==> src/rtl/fifo_split.sv <==
// Width-downsizing FIFO: stores 16-bit words and presents them as 8-bit bytes, low byte first.
// Defining FIFO_SPLIT_MSB_FIRST_EN switches the presentation order to high byte first.
module fifo_split #(
  parameter int DEPTH = 4
) (
  input  logic        clk,
  input  logic        rst,
  input  logic        input_valid,
  output logic        input_enable,
  input  logic [15:0] data_in,
  output logic        output_valid,
  input  logic        output_enable,
  output logic [7:0]  data_out
);

  localparam int AW = $clog2(DEPTH);
  localparam int CW = AW + 1;

  logic [15:0]   mem_r [DEPTH];
  logic [AW-1:0] wr_ptr_r;
  logic [AW-1:0] rd_ptr_r;
  logic [CW-1:0] count_r;
  logic          half_r;

  logic          push_s;
  logic          pop_s;
  logic          retire_s;
  logic [15:0]   head_s;
  logic [CW-1:0] count_nxt_s;

  assign input_enable = (count_r != CW'(DEPTH));
  assign output_valid = (count_r != {CW{1'b0}});
  assign push_s       = input_valid && input_enable;
  assign pop_s        = output_valid && output_enable;
  assign retire_s     = pop_s && half_r;
  assign head_s       = mem_r[rd_ptr_r];

  // Occupancy update for every push/retire combination
  always_comb begin
    count_nxt_s = count_r;
    case ({push_s, retire_s})
      2'b10:   count_nxt_s = count_r + CW'(1);
      2'b01:   count_nxt_s = count_r - CW'(1);
      default: count_nxt_s = count_r;
    endcase
  end

  // Pointer, occupancy and byte-select registers
  always_ff @(posedge clk) begin
    if (rst) begin
      wr_ptr_r <= {AW{1'b0}};
      rd_ptr_r <= {AW{1'b0}};
      count_r  <= {CW{1'b0}};
      half_r   <= 1'b0;
    end else begin
      count_r <= count_nxt_s;
      if (push_s) begin
        wr_ptr_r <= wr_ptr_r + AW'(1);
      end
      if (retire_s) begin
        rd_ptr_r <= rd_ptr_r + AW'(1);
      end
      if (pop_s) begin
        half_r <= ~half_r;
      end
    end
  end

  // Word storage; contents are left intact by reset and simply become unreachable
  always_ff @(posedge clk) begin
    if (push_s) begin
      mem_r[wr_ptr_r] <= data_in;
    end
  end

  // Byte mux on the head word, forced to zero while empty
  always_comb begin
    data_out = 8'h00;
    if (!output_valid) begin
      data_out = 8'h00;
    end else begin
`ifdef FIFO_SPLIT_MSB_FIRST_EN
      if (half_r) begin
        data_out = head_s[7:0];
      end else begin
        data_out = head_s[15:8];
      end
`else
      if (half_r) begin
        data_out = head_s[15:8];
      end else begin
        data_out = head_s[7:0];
      end
`endif
    end
  end

endmodule

==> config.mk <==
export PLATFORM = ihp-sg13g2
export DESIGN_NAME = fifo_split
export DESIGN_NICKNAME = d
export VERILOG_FILES = /design/src/rtl/fifo_split.sv
export SDC_FILE = /design/constraint.sdc
export NUM_CORES = 1
export LEC_CHECK = 0
export ABC_AREA = 1
export BUFFER_PORTS_ARGS = -buffer_cell sg13g2_buf_2
export CORE_MARGIN = 17
export CORE_UTILIZATION = 25
export CTS_CLUSTER_DIAMETER = 40
export DETAILED_ROUTE_END_ITERATION = 10
export PLACE_DENSITY = 0.4
export SLEW_MARGIN = 0
export SYNTH_ARGS = -nofsm -noshare
export SYNTH_HDL_FRONTEND = slang
export SYNTH_SLANG_ARGS = --single-unit
==> constraint.sdc <==
create_clock -name clk -period 1.8 [get_ports clk]
set_input_delay 0.36 -clock clk [delete_from_list [all_inputs] [get_ports clk]]
set_output_delay 0.36 -clock clk [all_outputs]
set_load 0.1 [all_outputs]
==> metrics, run 1 <==
failing checks=fanout limit; port bufs=29; hold slack=between 0.2 and 0.25 ns; global-route wire length before repair=between 15 and 20 mm; Starting Density=25.5%; Leakage=1110 nW; maximum VDD drop=roughly 19 mV; Syn-to-layout area delta=29.2%; pwr/cell area=about 700 nW/µm²; flop-to-flop setup slack=between 0.5 and 0.6 ns; vias in the first global route=between 3k and 4k; worst skew pair latency=0.30 ns; Post-Syn Area=between 6000 and 7000 µm²; largest area contributor in the netlist=dfrbpq_1; critical setup path kind=flop to output pin; die area=between 30000 and 40000 µm²; CTS tree=done; skew final=around 0.0025 ns; Post-DRT Antenna Nets=0; Post-CTS Setup Inserts=0; pin count of the biggest net entering global routing=17; GR Overflow Total=0; syn_area_per_cell=between 15 and 20 µm²; # rows=42; dominant cells by area after synthesis=dfrbpq_1 (56%), o21ai_1 (10%), nand2_1 (9.0%); DRT Wirelength=approximately 12 mm; most common cell after layout, fill and taps aside=nand2_1; share of the synthesized area in the top cell type=a little under three fifths; final cycle utilization of the critical path=between 90% and 100%; GRT Util Overall=under 10%; Worst slew margin=between 80% and 90%; CTS H-tree lvls=4; crit path max fanout=8; maxcap violations=0; FILL cells=approximately 1.7k; Post-Synthesis Cells=between 400 and 500; Placement Cell Area=~7600 µm²; worst hold path class=input port to flop; GPL Wtd Cong=approximately 0.46; Metal2 wire length=6.58 mm; Hold Fails Final Rpt=0; DRT iter0 DRCs=71; synth unique cells=23; # DRC=0; vias=about 2.9k; startpoint types=flop; CORE AREA=about 26000 µm²; flops & latches, synth=74; pins over their fanout limit=1; share of layout cells above drive strength 1=13.2%; final setup TNS=0 ns; most frequent cells in the layout=nand2_1 (81), o21ai_1 (74), tiehi (74), dfrbpq_1 (73), inv_1 (47); final setup fails=0; Clock Tree Buf Depth=2; register area share after synthesis=55.6%; Max Fclk=between 600 and 700 MHz; Final Power=~0.0059 W; Tap Cells=0; CTS Buf Count=17; Root Driver=buf_8; fin crit period=1.64 ns; RSZ-0062 raised after global routing=no; Post-DP HPWL=just over 9 mm; status=finished with violations; Design Area, Final=between 8000 and 9000 µm²; Metal3 routed WL=between 5 and 6 mm; worst slew pin tran=0.345 ns; Die W=between 150 and 200 µm; CP arrival=1.28 ns; Critical Path RT=approximately 1.4 ns; WL/cell=approximately 22 µm; IO Count=30; Nets=560; Initial DRT Pass Iterations=4; endpoint class of the critical path=output pin; via-per-instance ratio=5.25; Slew Viols, Final=0; Metal4 Wirelength=roughly 48 µm; CTS clk-pin slew, worst paths=around 0.03 ns; die height=roughly 200 µm; initial antenna violation count=0; CTS Sinks=74; Most used DFF post-synth=dfrbpq_1; diode count=0; count of warnings emitted by yosys=1
sequential cells by signal, indices dropped and copies added, names as in the netlist, named ones only:
name,cells
mem_r,64
count_r,3
rd_ptr_r,2
wr_ptr_r,2
half_r,1
Yosys cell counts, types with 2 or more instances:
cell,count
nand2_1,81
dfrbpq_1,74
o21ai_1,74
inv_1,42
a21oi_1,28
nand2b_1,24
nand3_1,22
buf_2,11
a22oi_1,8
buf_1,8
mux2_1,8
nand2_2,6
buf_8,4
nor3_1,4
nor2_1,3
buf_4,2
nor2b_1,2
nor2b_2,2
where the power goes:
group | switching [W] | internal, W | total (W)
Clock | 0.000563 | 0.00134 | 0.00190
Sequential | 0.000138 | 0.00280 | 0.00293
Combinational | 0.000588 | 0.000468 | 0.00106
worst paths after layout:
path | from | endpoint | cells after the start
worst max register to register | count_r[0] | mem_r[2][10] | 7
worst max-delay path | flop | data_out[4] | 7
worst min register to register | rd_ptr_r[1] | flop | 1
worst min-delay path | rst | wr_ptr_r[1] | 2
critical path: stages (launching register included):
cell and delay, ns:
dfrbpq_1 0.17, inv_1 0.12, buf_2 0.16, buf_1 0.12, a21oi_1 0.05, a22oi_1 0.11, a21oi_2 0.11, buf_16 0.12
layer usage:
metal / GRT usage (%) / part of all wire, %
Metal2: 11.1 / 54
Metal3: 7.34 / 45
Metal4: 0 / 0.40
Metal5: 0 / 0
cell type report:
cell class	count	area [µm²]	share of cell area, %
Clock buffer	17	749	8.90
Clock inverter	6	32.7	0.388
Inverter	44	249	2.95
Multi-Input combinational cell	264	2400	28.5
Sequential cell	74	3630	43.1
Tie cell	74	537	6.38
Timing Repair Buffer	65	824	9.79
metrics by stage:
stage	std cells	util [%]	worst slack [ns]
after floorplan	481	-	0.233
after global placement	521	29.9	0.369
after detailed placement	521	29.9	0.337
after CTS	544	32.9	0.0177
after global routing	544	33.0	0.0188
final	544	33.0	0.156
what timing repair did:
action                     in CTS  in global routing
gates cloned                    0                  0
setup endpoints to repair       2                  8
hold buffers                    0                  0
resized for setup               1                  6
kinds of logic after synthesis:
logic type      synth area share, %
mux                            2.23
other cells                   0.111
xor+xnor                      0.223
flops                          55.6
buf+inv                        8.10
simple gates                   18.2
compound gates                 15.5
Note: power is estimated with default switching activity, not from simulation.
==> run 2, diff against run 1 <==
==> constraint.sdc (replaced) <==
create_clock -name clk -period 1.6 [get_ports clk]
set_input_delay 0.32 -clock clk [delete_from_list [all_inputs] [get_ports clk]]
set_output_delay 0.32 -clock clk [all_outputs]
set_load 0.1 [all_outputs]
==> run 2 against run 1 <==
  * Sequential power rose by 13%
  * The flow still finishes with violations (fanout limit)
  * Die area did not move
  * Utilization rose by 0.39 points
  * Global-route usage rose by 0.073 points
  * Total power rose by 13%
  * Worst hold slack got worse by 0.035 ns
  * Critical path depth fell by 2
  * Critical endpoint is now data_out[6]
  * Critical path type unchanged
==> metrics, run 2 (same netlist as run 1, synthesis figures left out) <==
most frequent cells in the layout=nand2_1 (79), o21ai_1 (74), tiehi (74), dfrbpq_1 (73), inv_1 (46); via-per-instance ratio=about 5.3; GR Overflow Total=0; placed cells=520; hold slack=approximately 0.21 ns; Metal2 wire length=between 6 and 7 mm; worst slew pin tran=0.326 ns; CTS tree=done; Post-DRT Antenna Nets=0; number of hold buffers added after cts=0; skew final=0.00935 ns; Slew Viols, Final=0; share of layout cells above drive strength 1=around 16%; Most flops, register=mem_r; port bufs=29; CTS Buf Count=17; CORE AREA=25500 µm²; Syn-to-layout area delta=30.7%; pwr/cell area=~780 nW/µm²; GPL Wtd Cong=about 0.46; pre-CTS setup slack=~0.17 ns; # DRC=0; # rows=between 40 and 50; die height=a little under 200 µm; failing checks=fanout limit; pins over their fanout limit=1; Tap Cells=0; die area=38200 µm²; CTS Sinks=between 70 and 80; Post-DP HPWL=between 9 and 10 mm; CP arrival=~1.2 ns; Final Power=0.00669 W; WL/cell=22.3 µm; critical setup path kind=flop to output pin; maximum VDD drop=11.1 mV; Root Driver=buf_8; pin count of the biggest net entering global routing=17; Max Fclk=approximately 650 MHz; vias=about 2.9k; CTS clk-pin slew, worst paths=around 0.030 ns; endpoint class of the critical path=output pin; Design Area, Final=~8500 µm²; Die W=just under 200 µm; final cycle utilization of the critical path=approximately 96%; Starting Density=25.5%; DRT Wirelength=roughly 12 mm; fin crit period=approximately 1.5 ns; Metal4 Wirelength=roughly 58 µm; Critical Path RT=1.28 ns; Hold Fails Final Rpt=0; final setup fails=0; startpoint types=flop; Initial DRT Pass Iterations=4; Final Non-Filler Cells=544; CTS H-tree lvls=4; Largest regs=mem_r (64), count_r (3); max FFs per register=64; crit path max fanout=6; RSZ-0062 raised after global routing=yes; initial antenna violation count=0; Metal3 routed WL=about 5.6 mm; most common cell after layout, fill and taps aside=nand2_1; DRT iter0 DRCs=120; Final WS setup=0.0621 ns; Clock Tree Buf Depth=2; vias in the first global route=2980; FILL cells=approximately 1.7k; status=finished with violations; global-route wire length before repair=19.4 mm; Worst slew margin=between 80 and 90%; Leakage=approximately 1100 nW; IO Count=30; Placement Cell Area=around 7600 µm²; worst hold path class=input port to flop; worst skew pair latency=0.31 ns; maxcap violations=0; GRT Util Overall=under 10%; diode count=0; Nets=560
## run 2: cell types whose count changed in the layout (fill, tap and decap cells not counted), moves of 2 or more
cell     delta
buf_1      -10
buf_4       +9
nand2_2     +2
nand2_1     -2
## run 2: power breakdown
group | internal (W) | switching (W) | total (W)
sequential | 0.00314 | 0.000158 | 0.00330
combinational | 0.000562 | 0.000673 | 0.00124
clock | 0.00151 | 0.000639 | 0.00215
## run 2: cell type report
class                   instances  area (µm²)  share of cell area, %
clock buffers                  17         749                   8.80
clock inverters                 6        32.7                  0.383
inverters                      44         254                   2.98
multi-input cells             264        2410                   28.3
flip-flops and latches         74        3630                   42.6
tie cells                      74         537                   6.31
repair buffers                 65         905                   10.6
## run 2: final timing paths
kind / startpoint / endpoint / slack (ns) / cells past startpoint
worst max-delay path: half_r / data_out[6] / 0.06 / 5
worst min-delay path: rst / wr_ptr_r[1] / 0.21 / 2
worst max register to register: count_r[0] / mem_r[0][15] / 0.35 / 8
worst min register to register: mem_r[2][5] / mem_r[2][5] / 0.29 / 2
## run 2: critical path: stages (launching register included)
cell and delay, ns:
dfrbpq_2 0.24, buf_2 0.15, mux2_1 0.19, a22oi_1 0.10, a21oi_2 0.12, buf_16 0.12
## run 2: routing by layer
layer   vias to the layer above  track usage, %  part of all wire (%)
Metal1                     1586               -                     -
Metal2                     1281            11.0                    54
Metal3                       14            7.73                    46
Metal4                        0               0                  0.48
Metal5                        -               0                     0
## run 2: metrics by stage
| stage | TNS (ns) | util, % |
|---|---|---|
| after CTS | 0 | 33.2 |
| after detailed placement | 0 | 30.0 |
| after global routing | -0.184 | 33.4 |
| final | 0 | 33.4 |
| after global placement | 0 | 30.0 |
| after floorplan | 0 | - |
## run 2: repair_timing
action	4_1_cts	5_1_grt
endpoints found under the setup margin	8	8
gates resized for setup	14	10
gates cloned	0	0
setup buffers	0	1
==> run 3, diff against run 2 <==
--- a/config.mk
+++ b/config.mk
@@ -9,7 +9,6 @@
 export BUFFER_PORTS_ARGS = -buffer_cell sg13g2_buf_2
 export CORE_MARGIN = 17
 export CORE_UTILIZATION = 25
-export CTS_CLUSTER_DIAMETER = 40
 export DETAILED_ROUTE_END_ITERATION = 10
 export PLACE_DENSITY = 0.4
 export SLEW_MARGIN = 0
==> constraint.sdc (replaced) <==
create_clock -name clk -period 1.6 [get_ports clk]
set_input_delay 0 -clock clk [delete_from_list [all_inputs] [get_ports clk]]
set_output_delay 0 -clock clk [all_outputs]
set_load 0.1 [all_outputs]
==> run 3 against run 2 <==
  * The run still ends with fanout limit unresolved
  * Via count up 0.69%
  * Clock-buffer cell count is the same
  * Non-clock buffer count rose by 19
  * Setup slack gained 0.099 ns
  * Maximum frequency up 6.9%
  * Flip-flop and latch count stayed put
  * Combinational power is 7% lower
  * Register-to-register slack got worse by 0.07 ns
  * Cell count grew 3.5%
  * Sequential share of layout area shrank 0.37 points
  * Total power is 1.2% lower
  * Critical path type unchanged
  * Critical endpoint is now data_out[1]
  * Largest power group unchanged
==> metrics, run 3 (same netlist as run 1, synthesis figures left out) <==
IO Count=30; # DRC=0; FILL cells=roughly 1.7k; crit path max-delay cell type=dfrbpq_1; # rows=42; max FFs per register=64; register area=approximately 3600 µm²; worst hold path class=input port to flop; share of layout cells above drive strength 1=between 10% and 20%; Root Driver=buf_8; WL/cell=22.9 µm; Die W=just under 200 µm; die height=195 µm; Stages on worst setup path=6; HP Start=rst; Worst slew margin=84.1%; flop-to-flop setup slack=approximately 0.28 ns; pin count of the biggest net entering global routing=17; RSZ-0062 raised after global routing=no; hold path endpoint=wr_ptr_r[1]; RR Startpoint=count_r[0]; CTS tree=done; CTS clk-pin slew, worst paths=about 0.030 ns; startpoint types=flop; Tap Cells=0; Critical Path RT=between 1.5 and 2 ns; critical setup path kind=flop to output pin; pins over their fanout limit=1; Post-DP HPWL=~9.6 mm; CTS Sinks=between 70 and 80; DRT iter0 DRCs=about 80; CTS Buf Count=17; status=finished with violations; most common cell after layout, fill and taps aside=nand2_1; via-per-instance ratio=a little over 5; Metal4 Wirelength=approximately 42 µm; crit-path leading delay family=buffers and inverters; CP arrival=1.44 ns; vias in the first global route=approximately 3.2k; initial antenna violation count=0; Nets=just under 600; global-route wire length before repair=approximately 20 mm; Initial DRT Pass Iterations=4; final setup TNS=0 ns; crit path max fanout=8; Leakage=1100 nW; Hold Path Depth=3; skew final=slightly above 0.005 ns; Syn-to-layout area delta=31.8%; Reg2Reg Depth=6; Critical path buffers and inverters=3; maxcap violations=0; crit path from=half_r; Clock Tree Buf Depth=2; Starting Density=about 26%; pwr/cell area=769 nW/µm²; GPL Wtd Cong=roughly 0.49; die area=around 38000 µm²; final cycle utilization of the critical path=between 80% and 90%; Most flops, register=mem_r; Metal3 routed WL=a little over 6 mm; failing checks=fanout limit; final setup fails=0; CORE AREA=25500 µm²; reg2reg end=half_r; fin crit period=around 1.4 ns; Slew Viols, Final=0; endpoint class of the critical path=output pin; DRT Wirelength=about 13 mm; Post-CTS Setup Inserts=0; Largest regs=mem_r (64), count_r (3); CTS H-tree lvls=4; GRT Util Overall=4.75%; area taken by multi-input logic gates=between 2000 and 2500 µm²; maximum VDD drop=~12 mV; Metal2 wire length=6.80 mm; GR Overflow Total=0; Top Layer Used=Metal4; Max Fclk=about 690 MHz; vias=around 2.9k; diode count=0; port bufs=29; Post-DRT Antenna Nets=0; worst slew pin tran=0.399 ns; CP peak stage delay=0.22 ns; Hold Fails Final Rpt=0; Final Power=roughly 0.0066 W; most frequent cells in the layout=nand2_1 (81), o21ai_1 (74), dfrbpq_1 (74), tiehi (74), inv_1 (46); worst skew pair latency=~0.3 ns; critical-path cell list=buf_4, buf_1, mux2_1, a22oi_1, a21oi_1, buf_16
## run 3: changes by cell type in the layout (fill, tap and decap cells not counted), sizes merged
| cell | delta |
|---|---|
| dlygate4sd3 | +20 |
| buf | -1 |
## run 3: metrics by stage
step | setup WS (ns) | utilization, % | instance area (µm²) | hold slack, ns | std cells
4_1_cts | 0.0846 | 33.6 | 8580 | 0.274 | 563
6_report | 0.161 | 33.6 | 8590 | 0.271 | 563
3_3_place_gp | 0.282 | 29.3 | 7480 | 0.219 | 520
2_1_floorplan | 0.132 | - | 7050 | 0.0527 | 481
5_1_grt | 0.0292 | 33.6 | 8590 | 0.284 | 563
3_5_place_dp | 0.238 | 29.3 | 7480 | 0.219 | 520
## run 3: where the power goes
group | total (W) | switching (W) | internal [W]
Combinational | 0.00115 | 0.000656 | 0.000492
Sequential | 0.00331 | 0.000164 | 0.00314
Clock | 0.00215 | 0.000643 | 0.00151
## run 3: tightest hold or removal path, stage by stage
cell and delay, ns:
dlygate4sd3_1 0.34, buf_2 0.13, a21oi_1 0.05
## run 3: repair_timing
action,CTS,global route
setup endpoints to repair,0,4
hold buffers,20,0
hold endpoints to repair,72,0
gates resized for setup,0,2
## run 3: layout make-up
cell class | count | share of cell area (%)
sequential | 74 | 42.2
clock buffer | 17 | 8.73
multi-input combinational | 264 | 27.4
timing repair buffer | 84 | 12.1
tie | 74 | 6.25
inverter | 44 | 2.92
clock inverter | 6 | 0.380
## run 3: layer usage
layer	GRT usage (%)	up-vias
Metal1	-	1624
Metal2	10.9	1259
Metal3	8.37	18
Metal4	0	0
Metal5	0	-
## run 3: how the worst max path moves through the flow
stage                        endpoint  slack, ns
final                     data_out[1]       0.16
after global routing      data_out[1]       0.03
after CTS                 data_out[1]       0.08
after global placement    mem_r[0][1]       0.28
after detailed placement  mem_r[0][1]       0.24
after floorplan           data_out[0]       0.13
